--- src/rtl/load_store_unit.sv ---
// Load/store unit for a word-wide data memory: one RV32I load or store in flight at a time.
// Define LSU_MISALIGN_SPLIT_EN to execute misaligned accesses (splitting word-crossing ones) instead of trapping them.
module load_store_unit #(
  parameter int MEM_WORDS = 8
) (
  input  logic        clk,
  input  logic        rst_n,
  input  logic        req_valid,
  output logic        req_ready,
  input  logic        req_store,
  input  logic [2:0]  req_funct3,
  input  logic [31:0] req_addr,
  input  logic [31:0] req_wdata,
  output logic        rsp_valid,
  input  logic        rsp_ready,
  output logic [31:0] rsp_rdata,
  output logic        rsp_misalign,
  output logic        rsp_fault,
  output logic        mem_we,
  output logic        mem_rd,
  output logic [31:0] mem_addr,
  output logic [31:0] mem_wdata,
  output logic [3:0]  mem_be,
  input  logic [31:0] mem_rdata
);

  typedef enum logic [1:0] {IDLE, ACC0, ACC1, RESP} state_t;

  localparam logic [29:0] WORDS = 30'(MEM_WORDS);

  state_t      state;
  logic        lat_store;
  logic [2:0]  lat_funct3;
  logic [1:0]  lat_off;

  logic [29:0] req_word;
  logic [1:0]  req_off;
  logic [3:0]  size_mask;
  logic        funct3_ok;
  logic        req_fault;
  logic        req_misalign;
  logic [3:0]  acc0_be;
  logic [31:0] acc0_wdata;

`ifdef LSU_MISALIGN_SPLIT_EN
  logic [7:0]  be_wide;
  logic [63:0] data_wide;
  logic        req_cross;
  logic        lat_cross;
  logic [3:0]  hi_be;
  logic [31:0] hi_wdata;
  logic [31:0] lo_word;
  logic [31:0] split_aligned;
`endif

  function automatic logic [31:0] extend_load(input logic [31:0] d, input logic [2:0] f3);
    case (f3)
      3'b000:  extend_load = {{24{d[7]}}, d[7:0]};
      3'b001:  extend_load = {{16{d[15]}}, d[15:0]};
      3'b100:  extend_load = {24'h0, d[7:0]};
      3'b101:  extend_load = {16'h0, d[15:0]};
      default: extend_load = d;
    endcase
  endfunction

  // Request decode: lane strobes, shifted store data and error classification
  always_comb begin
    req_word = req_addr[31:2];
    req_off  = req_addr[1:0];
    case (req_funct3)
      3'b000, 3'b001, 3'b010, 3'b100, 3'b101: funct3_ok = 1'b1;
      default:                                funct3_ok = 1'b0;
    endcase
    case (req_funct3[1:0])
      2'b00:   size_mask = 4'b0001;
      2'b01:   size_mask = 4'b0011;
      default: size_mask = 4'b1111;
    endcase
`ifdef LSU_MISALIGN_SPLIT_EN
    // Upper halves of the widened strobes/data belong to the following word
    be_wide      = {4'b0000, size_mask} << req_off;
    data_wide    = {32'h0, req_wdata} << {req_off, 3'b000};
    acc0_be      = be_wide[3:0];
    acc0_wdata   = data_wide[31:0];
    req_cross    = |be_wide[7:4];
    req_fault    = !funct3_ok || (req_word >= WORDS) ||
                   (req_cross && ((req_word + 30'd1) >= WORDS));
    req_misalign = 1'b0;
`else
    acc0_be      = size_mask << req_off;
    acc0_wdata   = req_wdata << {req_off, 3'b000};
    req_fault    = !funct3_ok || (req_word >= WORDS);
    req_misalign = ((req_funct3[1:0] == 2'b01) && req_off[0]) ||
                   ((req_funct3[1:0] == 2'b10) && (req_off != 2'b00));
`endif
  end

`ifdef LSU_MISALIGN_SPLIT_EN
  always_comb begin
    split_aligned = 32'({mem_rdata, lo_word} >> {lat_off, 3'b000});
  end
`endif

  always_ff @(posedge clk or negedge rst_n) begin
    if (!rst_n) begin
      state        <= IDLE;
      req_ready    <= 1'b1;
      rsp_valid    <= 1'b0;
      rsp_rdata    <= 32'h0;
      rsp_misalign <= 1'b0;
      rsp_fault    <= 1'b0;
      mem_we       <= 1'b0;
      mem_rd       <= 1'b0;
      mem_addr     <= 32'h0;
      mem_wdata    <= 32'h0;
      mem_be       <= 4'h0;
      lat_store    <= 1'b0;
      lat_funct3   <= 3'b000;
      lat_off      <= 2'b00;
`ifdef LSU_MISALIGN_SPLIT_EN
      lat_cross    <= 1'b0;
      hi_be        <= 4'h0;
      hi_wdata     <= 32'h0;
      lo_word      <= 32'h0;
`endif
    end else begin
      case (state)
        IDLE: begin
          if (req_valid && req_ready) begin
            req_ready  <= 1'b0;
            lat_store  <= req_store;
            lat_funct3 <= req_funct3;
            lat_off    <= req_off;
            rsp_rdata  <= 32'h0;
            if (req_fault || req_misalign) begin
              state        <= RESP;
              rsp_valid    <= 1'b1;
              rsp_fault    <= req_fault;
              rsp_misalign <= !req_fault && req_misalign;
            end else begin
              state     <= ACC0;
              mem_we    <= req_store;
              mem_rd    <= !req_store;
              mem_addr  <= {req_addr[31:2], 2'b00};
              mem_be    <= acc0_be;
              mem_wdata <= acc0_wdata;
`ifdef LSU_MISALIGN_SPLIT_EN
              lat_cross <= req_cross;
              hi_be     <= be_wide[7:4];
              hi_wdata  <= data_wide[63:32];
`endif
            end
          end
        end
        ACC0: begin
          mem_we <= 1'b0;
          mem_rd <= 1'b0;
          mem_be <= 4'h0;
`ifdef LSU_MISALIGN_SPLIT_EN
          if (lat_cross) begin
            state     <= ACC1;
            mem_we    <= lat_store;
            mem_rd    <= !lat_store;
            mem_addr  <= mem_addr + 32'd4;
            mem_be    <= hi_be;
            mem_wdata <= hi_wdata;
            lo_word   <= mem_rdata;
          end else begin
            state     <= RESP;
            rsp_valid <= 1'b1;
            rsp_rdata <= lat_store ? 32'h0 :
                         extend_load(mem_rdata >> {lat_off, 3'b000}, lat_funct3);
          end
`else
          state     <= RESP;
          rsp_valid <= 1'b1;
          rsp_rdata <= lat_store ? 32'h0 :
                       extend_load(mem_rdata >> {lat_off, 3'b000}, lat_funct3);
`endif
        end
        ACC1: begin
`ifdef LSU_MISALIGN_SPLIT_EN
          // Both halves are merged before sign/zero extension
          mem_we    <= 1'b0;
          mem_rd    <= 1'b0;
          mem_be    <= 4'h0;
          state     <= RESP;
          rsp_valid <= 1'b1;
          rsp_rdata <= lat_store ? 32'h0 : extend_load(split_aligned, lat_funct3);
`else
          state <= IDLE;
`endif
        end
        RESP: begin
          if (rsp_valid && rsp_ready) begin
            state        <= IDLE;
            rsp_valid    <= 1'b0;
            rsp_rdata    <= 32'h0;
            rsp_fault    <= 1'b0;
            rsp_misalign <= 1'b0;
            req_ready    <= 1'b1;
          end
        end
        default: state <= IDLE;
      endcase
    end
  end

endmodule

--- config.mk ---
export PLATFORM = ihp-sg13g2
export DESIGN_NAME = load_store_unit
export DESIGN_NICKNAME = d
export VERILOG_FILES = /design/src/rtl/load_store_unit.sv
export SDC_FILE = /design/constraint.sdc
export NUM_CORES = 1
export LEC_CHECK = 0
export ABC_AREA = 1
export BUFFER_PORTS_ARGS = -buffer_cell sg13g2_buf_2
export CAP_MARGIN = 20
export CORE_MARGIN = 20
export CORE_UTILIZATION = 45
export DETAILED_ROUTE_END_ITERATION = 10
export PLACE_DENSITY = 0.76
export SLEW_MARGIN = 20
export SYNTH_ARGS = -nofsm -noshare
export SYNTH_HDL_FRONTEND = slang
export SYNTH_SLANG_ARGS = --single-unit
--- constraint.sdc ---
create_clock -name clk -period 1.07 [get_ports clk]
set_input_delay 0 -clock clk [delete_from_list [all_inputs] [get_ports clk]]
set_output_delay 0 -clock clk [all_outputs]
set_load 0.02 [all_outputs]
==> results of run 1 <==
## state kept, by name, indices dropped and copies added (netlist names)
signal	flops
mem_be	4
mem_wdata	32
mem_we	1
rsp_valid	1
rsp_misalign	1
mem_rd	1
lat_funct3	3
mem_addr	30
rsp_rdata	32
req_ready	1
rsp_fault	1
lat_off	2
state	2
lat_store	1
## logic make-up (layout without fill, tap and decap cells)
family,after synthesis,after routing,share of synthesized area (%)
flops,112,112,51.9
buf+inv,125,449,9.33
compound gates,173,173,14.9
mux,3,3,0.514
simple gates,305,305,23.3
other cells,1,2,0.0686
## synthesized netlist by cell type (2+ instances only)
library cell    n  area [um2]
nand2_1       140        1020
o21ai_1       113        1030
dfrbpq_1      112        5490
inv_1          75         408
a21oi_1        58         526
nor2_1         42         305
nand3_1        40         363
nand2b_1       39         354
and2_1         27         245
buf_1          16         116
buf_4          14         203
buf_2          12         109
buf_8           5         118
nand2_2         5        54.4
nor2_2          4        43.5
mux2_1          3        54.4
nor2b_1         3        27.2
nor3_1          3        27.2
inv_2           2        14.5
## through the flow
step                setup slack [ns]  area [um2]  power [mW]  utilization [%]
floorplan                     0.0543       10600        9.53                -
global placement             -0.0768       12900        11.0             57.3
detailed placement            -0.109       13000        11.0             57.4
CTS                         0.000111       14300        14.5             63.3
global route                -0.00317       14400        15.3             63.7
finish                        0.0479       14400        14.6             63.7
## power by group
group	internal [mW]	switching [mW]
Combinational	1.77	2.42
Sequential	6.72	0.300
Clock	2.24	1.13
## path summary, 6_finish.rpt
path | from | to
worst min-delay path | req_addr[0] | mem_be[2]
min in group asynchronous | rst_n | lat_funct3[0]
worst min register to register | mem_addr[13] | mem_addr[13]
worst max-delay path | req_addr[1] | mem_wdata[17]
max in group asynchronous | rst_n | mem_wdata[9]
worst max register to register | lat_off[1] | rsp_rdata[9]
## routing by layer
layer	vias to the layer above	GRT usage [%]
Metal5	-	0
Metal2	2638	23.5
Metal1	3037	-
Metal4	7	0.144
Metal3	172	15.0
## worst reg2reg max path: stages, from the launching register on
cell      delay, ns
dfrbpq_2       0.21
buf_2          0.11
buf_2          0.09
buf_2          0.11
buf_1          0.08
a21oi_1        0.10
nand2_2        0.08
a21oi_2        0.07
nand2b_1       0.07
## cell type report
| class | count | area share, % |
|---|---|---|
| Sequential cell | 112 | 38.2 |
| Multi-Input combinational cell | 481 | 28.7 |
| Timing Repair Buffer | 354 | 24.6 |
| Clock buffer | 17 | 5.21 |
| Inverter | 78 | 3.09 |
| Tie cell | 2 | 0.101 |
## what timing repair did
| action | in CTS | in global routing |
|---|---|---|
| endpoints found under the hold margin | 33 | 0 |
| resized for setup | 2 | 18 |
| setup buffers | 1 | 3 |
| endpoints found under the setup margin | 7 | 40 |
| hold buffers | 35 | 0 |
| pin swaps | 0 | 3 |
==> key figures, run 1 <==
Synth
  – Synth unique cells: 25
  – Post-Syn Area per Cell: 14.7 um2
  – Synth Cell Area: roughly 11000 um2
  – Sequential fraction of the synthesis area: 51.9%
  – Seq cells post-synth: 112
  – Post-synth top flop: dfrbpq_1
  – Cell count after synthesis: between 700 and 800
  – Synth warnings: 1

Setup path
  – CP Cell Sequence: buf_2 -> buf_1 -> buf_1 -> buf_1 -> a21oi_1 -> o21ai_1 -> dlygate4sd3_1 -> o21ai_1
  – CP peak stage delay: around 0.40 ns
  – Buf/Inv on CP: 5
  – Slowest cell on crit path: dlygate4sd3_1
  – Worst Reg2Reg Path Length in Cells: 8
  – CP Max Fanout: 8
  – CP top delay family: buffers and inverters
  – Critical Path End Type: flip-flop
  – Worst setup SP type: input port
  – Crit path arrival time: ~1.2 ns
  – Most used cell, CP: buf_1
  – Critical path depth: 8
  – Reg2reg setup slack: 0.05 ns
  – Crit path kind: input port to flip-flop
  – Worst Path Required: roughly 1.3 ns

Drt
  – Post-DR wirelength/cell: 25.5 um
  – Detail Route Antenna Nets: 0
  – Routed length on Metal4: between 1 and 1.5 mm
  – DRC viols: 0
  – Via count: 5854
  – Wire length on Metal3: 11.7 mm
  – Wl on Metal2: ~14 mm
  – DR pass1 iterations: 4
  – Top Layer Used: Metal5
  – Initial DRC count: 361
  – Routed vias/inst: roughly 5.6
  – Routed wire length: 26.7 mm

STA
  – Fmax: 978 MHz
  – Worst Tran Pin Value: roughly 0.33 ns
  – Final Setup Violations: 0
  – Fin crit period: roughly 1 ns
  – Final period util: between 90% and 100%
  – Max-slew violations: 0
  – Unrepaired setup endpoints after global routing: true
  – Slew HR: slightly below 90%
  – Setup_tns: 0 ns
  – Max-fanout violation count: 1
  – Hold slack: 0.0191 ns
  – Fin. Hold Viols: 0
  – Setup Skew: 0.0146 ns

Clock network
  – Max H-tree Level: 4
  – Clock-pin slew on the worst setup and hold paths: 0.03 ns
  – CTS Buf Count: 17
  – CTS tree: done
  – Max Buffers Root-to-Sink: 2
  – Clock sinks: 112
  – Worst-skew pair later-pin latency: 0.30 ns
  – Root buffer cell: buf_8

Global route
  – First-pass GRT wire length: 39.6 mm
  – Largest net degree at the start of global routing: 17
  – Gr usage total: approximately a tenth
  – GR Overflow Total: 0
  – Initial antenna violation count: 0
  – Number of global-route vias before repair: 5941

Floorplanning
  – CORE AREA: between 20000 and 25000 um2
  – Top Ports: 210
  – FP Rows: 39
  – Chip width: 193 um
  – # Taps: 0
  – Starting Density: a little under half
  – Die area: around 37000 um2
  – Die Ht: 193 um

Outcome
  – Status: complete, but fails checks
  – Failing checks: max-fanout violations

Finish
  – Final #Nets: 1150
  – FILL cells: 1168
  – Commonest non-fill, non-tap cells in the layout: buf_2, nand2_1, o21ai_1
  – Fin cells: 1044
  – Layout area overhead: 35.8%
  – Sequential cell area: 5490 um2
  – Multi-input gate area: 4130 um2
  – Ratio of cells with drive above 1 in the final layout: 28.4%
  – Diodes inserted: 0
  – Commonest non-fill, non-tap cell in the layout: buf_2

Flow run
  – Max_cap viols: 0

Placed design
  – Cell total after placement: 988
  – DP Wirelength: 21.2 mm
  – Port bufs: 207
  – GPL Wtd Cong: 0.584

Hold path
  – HP Class: input port to flip-flop
  – Hold Path Depth: 4

Pwr
  – Lkg Pwr: ~620 nW
  – VDD IR max: between 0.02 and 0.025 V
  – P per Cell Area: 1010 nW/um2
No activity file was read; power rests on OpenSTA's default activity.
==> inputs of run 2 (changes only) <==
CORE_MARGIN = 22   (was 20)
MAX_ROUTING_LAYER = Metal4   (was not set)
==> key figures, run 2 (synthesized netlist as in run 1, its figures left out) <==
Pwr
  – VDD IR max: 0.0212 V (was 0.0218 V)
  – Clock power share: 22.9% (was 23.1%)
  – Switching power: 3.88 mW (was 3.84 mW)
  – Net Sw Frac: 26.3% (was 26.4%)
  – Internal power: 10.9 mW (was 10.7 mW)
  – Comb power frac: 29.8% (was 28.7%)
  – P per Cell Area: 1020 nW/um2 (was 1010 nW/um2)
  – Lkg Pwr: 645 nW (was 615 nW)
  – Sequential power share: 47.4% (was 48.2%)

Clock network
  – Clock sinks: 112 (unchanged)
  – Clock-pin slew on the worst setup and hold paths: 0.03 ns (about the same)
  – Max H-tree Level: 4 (unchanged)
  – CTS tree: done (unchanged)
  – Max Buffers Root-to-Sink: 2 (unchanged)
  – Worst-skew pair later-pin latency: 0.30 ns (about the same)
  – CTS Buf Count: 17 (unchanged)
  – Root buffer cell: buf_8 (unchanged)

Placed design
  – Port bufs: 207 (unchanged)
  – Cell total after placement: 992 (was 988)
  – Area after DPL: 13000 um2 (about the same)
  – DP Wirelength: 21.6 mm (was 21.2 mm)
  – GPL Wtd Cong: 0.734 (was 0.584)

STA
  – Max-slew violations: 0 (unchanged)
  – Fmax: 996 MHz (was 978 MHz)
  – Slew HR: 87.5% (was 86.8%)
  – Fin. Hold Viols: 0 (unchanged)
  – Setup Skew: 0.00581 ns (was 0.0146 ns)
  – Setup_tns: 0 ns (unchanged)
  – Worst Tran Pin Value: 0.314 ns (was 0.331 ns)
  – Max-fanout violation count: 1 (unchanged)
  – Final period util: 93.8% (was 95.5%)
  – Fin crit period: 1.00 ns (was 1.02 ns)
  – Unrepaired setup endpoints after global routing: true (unchanged)
  – Final Setup Violations: 0 (unchanged)

Setup path
  – Slowest cell on crit path: dfrbpq_2 (was dlygate4sd3_1)
  – CP peak stage delay: 0.20 ns (was 0.40 ns)
  – CP top delay family: simple AND/OR/NAND/NOR gates (was buffers and inverters)
  – Reg2reg setup slack: 0.07 ns (was 0.05 ns)
  – Crit path capture: rsp_rdata[27] (was mem_wdata[17])
  – Most used cell, CP: o21ai_1 (was buf_1)
  – Critical path depth: 8 (unchanged)
  – Crit path arrival time: 1.17 ns (was 1.20 ns)
  – Critical Path Start: lat_off[0] (was req_addr[1])
  – Crit path kind: flip-flop to flip-flop (was input port to flip-flop)
  – Buf/Inv on CP: 2 (was 5)
  – CP Max Fanout: 7 (was 8)
  – Worst Path Required: 1.24 ns (was 1.25 ns)
  – Worst setup SP type: flip-flop (was input port)
  – Worst Reg2Reg Path Length in Cells: 8 (unchanged)
  – R2r endpoint: rsp_rdata[27] (was rsp_rdata[9])
  – RR Startpoint: lat_off[0] (was lat_off[1])
  – CP Cell Sequence: inv_2 -> nor2_1 -> o21ai_1 -> nand2b_1 -> buf_2 -> nand3_1 -> nand2_1 -> o21ai_1 (was buf_2 -> buf_1 -> buf_1 -> buf_1 -> a21oi_1 -> o21ai_1 -> dlygate4sd3_1 -> o21ai_1)
  – Critical Path End Type: flip-flop (unchanged)

Finish
  – Fin cells: 1042 (was 1044)
  – Commonest non-fill, non-tap cell in the layout: buf_2 (unchanged)
  – Diodes inserted: 0 (unchanged)
  – Ratio of cells with drive above 1 in the final layout: 29.7% (was 28.4%)
  – Final #Nets: 1148 (was 1150)
  – Layout area overhead: 36.7% (was 35.8%)
  – Fin area: 14500 um2 (was 14400 um2)
  – Commonest non-fill, non-tap cells in the layout: buf_2, nand2_1, o21ai_1 (unchanged)
  – Biggest registers after layout: mem_wdata x32, rsp_rdata x32, mem_addr x30 (unchanged)

Floorplanning
  – Chip width: 197 um (was 193 um)
  – Die Ht: 197 um (was 193 um)
  – FP Rows: 40 (was 39)
  – CORE AREA: 23200 um2 (was 22600 um2)
  – Starting Density: 45.7% (was 46.9%)
  – Die area: 38900 um2 (was 37400 um2)
  – # Taps: 0 (unchanged)
  – Top Ports: 210 (unchanged)

Global route
  – Initial antenna violation count: 0 (unchanged)
  – Gr usage total: 12.5% (was 9.43%)
  – Number of global-route vias before repair: 5873 (was 5941)
  – First-pass GRT wire length: 39.7 mm (was 39.6 mm)
  – GR Overflow Total: 0 (unchanged)
  – Largest net degree at the start of global routing: 17 (unchanged)

Drt
  – Detail Route Antenna Nets: 0 (unchanged)
  – Via count: 5711 (was 5854)
  – DR pass1 iterations: 4 (unchanged)
  – Post-DR wirelength/cell: 25.5 um (about the same)
  – DRC viols: 0 (unchanged)
  – Routed wire length: 26.6 mm (was 26.7 mm)
  – Routed vias/inst: 5.48 (was 5.61)
  – Initial DRC count: 238 (was 361)

Flow run
  – Max_cap viols: 0 (unchanged)

Outcome
  – Status: complete, but fails checks (unchanged)
  – Failing checks: max-fanout violations (unchanged)

Hold path
  – HP Class: input port to flip-flop (unchanged)
## run 2: cell count changes in the layout (fill, tap and decap cells not counted), sizes merged
cell	delta
buf	+2
dlygate4sd3	-4
## run 2: area by class of cell
type	count	area, um2
Fill cell	1242	8690
Sequential cell	112	5490
Clock buffer	17	749
Inverter	78	443
Multi-Input combinational cell	481	4140
Timing Repair Buffer	352	3630
Tie cell	2	14.5
## run 2: worst min-delay path by stage
stage	from	to	slack, ns	cells after the start
floorplan	rst_n	lat_funct3[0]	0.1	0
global placement	req_addr[3]	mem_addr[3]	0.17	3
detailed placement	req_addr[4]	mem_addr[4]	0.18	3
CTS	req_wdata[19]	mem_wdata[19]	0.001	3
global route	req_wdata[17]	mem_wdata[17]	0.001	3
finish	req_wdata[15]	mem_wdata[23]	0.01	5
## run 2: metrics by stage
step	util [%]	hold slack, ns	worst slack (ns)	power [mW]
2_1_floorplan	-	0.0970	0.0543	9.53
3_3_place_gp	56.3	0.174	-0.0244	11.1
3_5_place_dp	56.3	0.180	-0.0668	11.2
4_1_cts	61.7	0.00105	0.0277	14.7
5_1_grt	62.5	0.00139	-0.00866	15.5
6_report	62.5	0.0112	0.0658	14.8
## run 2: layer usage
metal   vias up  track usage (%)  routed length, um
Metal1     3032                -                  -
Metal2     2554             22.5              13900
Metal3      125             14.3              11800
Metal4        0            0.333                858
Metal5        -                -                  0
## run 2: repair_timing
item | in CTS | in global routing
gates resized for setup | 2 | 30
hold buffers | 30 | 1
endpoints found under the hold margin | 32 | 1
pin swaps | 0 | 2
setup buffers | 1 | 2
endpoints found under the setup margin | 9 | 83
## run 2: worst reg2reg max path: stages (launching register included)
cell,delay (ns)
dfrbpq_2,0.20
inv_2,0.07
nor2_1,0.05
o21ai_1,0.11
nand2b_1,0.12
buf_2,0.14
nand3_1,0.05
nand2_1,0.08
o21ai_1,0.05
## run 2: power by group through the flow
stage          Clock, mW  Sequential, mW  Combinational, mW
3_5_place_dp           0            7.04               4.13
4_1_cts             3.45            6.99               4.23
6_report            3.38            7.00               4.40
2_1_floorplan          0            7.27               2.25
3_3_place_gp           0            7.03               4.09
5_1_grt             3.59            7.06               4.82
==> inputs of run 3 (changes only) <==
--- a/config.mk
+++ b/config.mk
@@ -11,6 +11,7 @@
 export CORE_MARGIN = 22
-export CORE_UTILIZATION = 45
+export CORE_UTILIZATION = 44
+export CTS_BUF_LIST = sg13g2_buf_16
 export DETAILED_ROUTE_END_ITERATION = 10
 export MAX_ROUTING_LAYER = Metal4
-export PLACE_DENSITY = 0.76
+export PLACE_DENSITY = 0.75
 export SLEW_MARGIN = 20
--- a/constraint.sdc
+++ b/constraint.sdc
@@ -3,2 +3,2 @@
 set_output_delay 0 -clock clk [all_outputs]
-set_load 0.02 [all_outputs]
+set_load 0.1 [all_outputs]
==> key figures, run 3 (synthesized netlist as in run 1, its figures left out) <==
Setup path
  – Crit path arrival time: 1.13 ns (was 1.17 ns)
  – Worst Reg2Reg Path Length in Cells: 9 (was 8)
  – Worst setup SP type: flip-flop (unchanged)
  – Crit path kind: flip-flop to flip-flop (unchanged)
  – Worst Path Required: 1.16 ns (was 1.24 ns)
  – CP Max Fanout: 8 (was 7)
  – Critical Path End Type: flip-flop (unchanged)

Finish
  – Biggest registers after layout: mem_wdata x32, rsp_rdata x32, mem_addr x30 (unchanged)
  – Fin area: 14300 um2 (was 14500 um2)
  – Ratio of cells with drive above 1 in the final layout: 28.4% (was 29.7%)
  – Final #Nets: 1139 (was 1148)
  – Commonest non-fill, non-tap cells in the layout: buf_2, nand2_1, o21ai_1 (unchanged)
  – Commonest non-fill, non-tap cell in the layout: buf_2 (unchanged)
  – FILL cells: 1259 (was 1242)
  – Diodes inserted: 0 (unchanged)
  – Layout area overhead: 34.7% (was 36.7%)

Placed design
  – DP Wirelength: 21.6 mm (about the same)
  – Area after DPL: 12900 um2 (was 13000 um2)
  – GPL Wtd Cong: 0.724 (was 0.734)
  – Port bufs: 207 (unchanged)
  – DP Worst Slack: -0.0674 ns (was -0.0668 ns)

Pwr
  – Internal power: 10.8 mW (was 10.9 mW)
  – Sequential power share: 42.7% (was 47.4%)
  – Clock power share: 21.6% (was 22.9%)
  – Switching power: 5.57 mW (was 3.88 mW)
  – P per Cell Area: 1150 nW/um2 (was 1020 nW/um2)
  – Comb power frac: 35.7% (was 29.8%)
  – Final Power: 16.4 mW (was 14.8 mW)
  – Net Sw Frac: 34.0% (was 26.3%)
  – Lkg Pwr: 669 nW (was 645 nW)
  – VDD IR max: 0.0274 V (was 0.0212 V)

Clock network
  – Worst-skew pair later-pin latency: 0.22 ns (was 0.30 ns)
  – Clock-pin slew on the worst setup and hold paths: 0.03 ns (about the same)
  – Max H-tree Level: 4 (unchanged)
  – CTS tree: done (unchanged)
  – Clock sinks: 112 (unchanged)
  – Max Buffers Root-to-Sink: 2 (unchanged)
  – CTS Buf Count: 17 (unchanged)
  – Root buffer cell: buf_16 (was buf_8)

Global route
  – First-pass GRT wire length: 38.6 mm (was 39.7 mm)
  – Number of global-route vias before repair: 5722 (was 5873)
  – GR Overflow Total: 0 (unchanged)
  – Initial antenna violation count: 0 (unchanged)
  – Largest net degree at the start of global routing: 17 (unchanged)
  – Gr usage total: 12.0% (was 12.5%)

Drt
  – Initial DRC count: 292 (was 238)
  – DR pass1 iterations: 4 (unchanged)
  – Via count: 5589 (was 5711)
  – Detail Route Antenna Nets: 0 (unchanged)
  – DRC viols: 0 (unchanged)
  – Routed vias/inst: 5.33 (was 5.48)
  – Post-DR wirelength/cell: 25.0 um (was 25.5 um)
  – Routed wire length: 26.2 mm (was 26.6 mm)

STA
  – Slew HR: 90.6% (was 87.5%)
  – Hold slack: 0.0319 ns (was 0.0112 ns)
  – Fin crit period: 1.04 ns (was 1.00 ns)
  – Worst setup slack after layout: 0.0289 ns (was 0.0658 ns)
  – Fin. Hold Viols: 0 (unchanged)
  – Setup Skew: 0.00669 ns (was 0.00581 ns)
  – Max-fanout violation count: 1 (unchanged)
  – Fmax: 961 MHz (was 996 MHz)
  – Worst Tran Pin Value: 0.236 ns (was 0.314 ns)
  – Final period util: 97.3% (was 93.8%)
  – Max-slew violations: 0 (unchanged)
  – Unrepaired setup endpoints after global routing: true (unchanged)
  – Final Setup Violations: 0 (unchanged)

Floorplanning
  – CORE AREA: 23400 um2 (was 23200 um2)
  – Top Ports: 210 (unchanged)
  – Die area: 39600 um2 (was 38900 um2)
  – Starting Density: 45.3% (was 45.7%)
  – FP Rows: 40 (unchanged)
  – Chip width: 199 um (was 197 um)
  – Die Ht: 199 um (was 197 um)
  – # Taps: 0 (unchanged)

Flow run
  – Max_cap viols: 0 (unchanged)

Hold path
  – HP Class: input port to flip-flop (unchanged)
  – Hold Path Depth: 4 (was 5)

Outcome
  – Status: complete, but fails checks (unchanged)
  – Failing checks: max-fanout violations (unchanged)
==> run 3: cell count changes in the layout (fill, tap and decap cells not counted), sizes merged <==
cell         before  now
inv              78   93
buf             338  344
dlygate4sd3      31   16
==> run 3: layout make-up <==
type	instances	area, um2	area share, %
clock buffer	17	771	5.41
clock inverter	15	81.6	0.573
inverter	78	443	3.11
multi-input combinational	481	4130	29.0
sequential	112	5490	38.6
tie	2	14.5	0.102
timing repair buffer	343	3310	23.2
==> run 3: power by group through the flow <==
| stage | registers, mW | logic (mW) | clock network (mW) |
|---|---|---|---|
| after detailed placement | 7.03 | 5.60 | 0 |
| final | 7.01 | 5.86 | 3.55 |
| after floorplan | 8.85 | 2.33 | 0 |
| after global placement | 7.03 | 5.55 | 0 |
| after global routing | 7.06 | 6.33 | 3.77 |
| after CTS | 6.99 | 5.71 | 3.63 |
==> run 3: worst max-delay path: stages, from the launching register on <==
cell and delay (ns):
dfrbpq_2 0.21, nor2_2 0.05, nor2b_2 0.09, nor2_1 0.07, o21ai_1 0.10, buf_2 0.12, inv_8 0.04, buf_4 0.10
nand2_1 0.05, a21oi_1 0.07
==> run 3: metrics by stage <==
stage / cells / setup TNS (ns) / util [%]
after floorplan: 720 / 0 / -
after global placement: 991 / -0.225 / 55.3
after detailed placement: 991 / -1.73 / 55.3
after CTS: 1042 / 0 / 60.2
after global routing: 1048 / -0.464 / 61.0
final: 1048 / 0 / 61.0
==> run 3: routing by layer <==
layer | part of all wire [%] | vias to the layer above | global-route usage, % | routed length (um)
Metal5 | 0 | - | - | 0
Metal4 | 2.1 | 0 | 0.136 | 558
Metal3 | 47 | 87 | 14.6 | 12200
Metal2 | 51 | 2471 | 20.4 | 13400
Metal1 | - | 3031 | - | -
==> run 3: final timing paths <==
check                                end          from  slack, ns
hold reg to reg             mem_addr[25]  mem_addr[25]       0.27
min in group asynchronous       state[1]         rst_n       0.05
max in group asynchronous  mem_wdata[31]         rst_n       0.64
setup / recovery               rsp_valid      state[0]       0.03
setup reg to reg               rsp_valid      state[0]       0.03
hold / removal                  state[0]     rsp_ready       0.03
==> run 3: timing repair <==
item | 4_1_cts | 5_1_grt
hold endpoints to repair | 16 | 0
pin swaps | 0 | 8
hold buffers | 16 | 0
gates resized for setup | 1 | 31
setup buffers | 3 | 7
endpoints found under the setup margin | 17 | 89
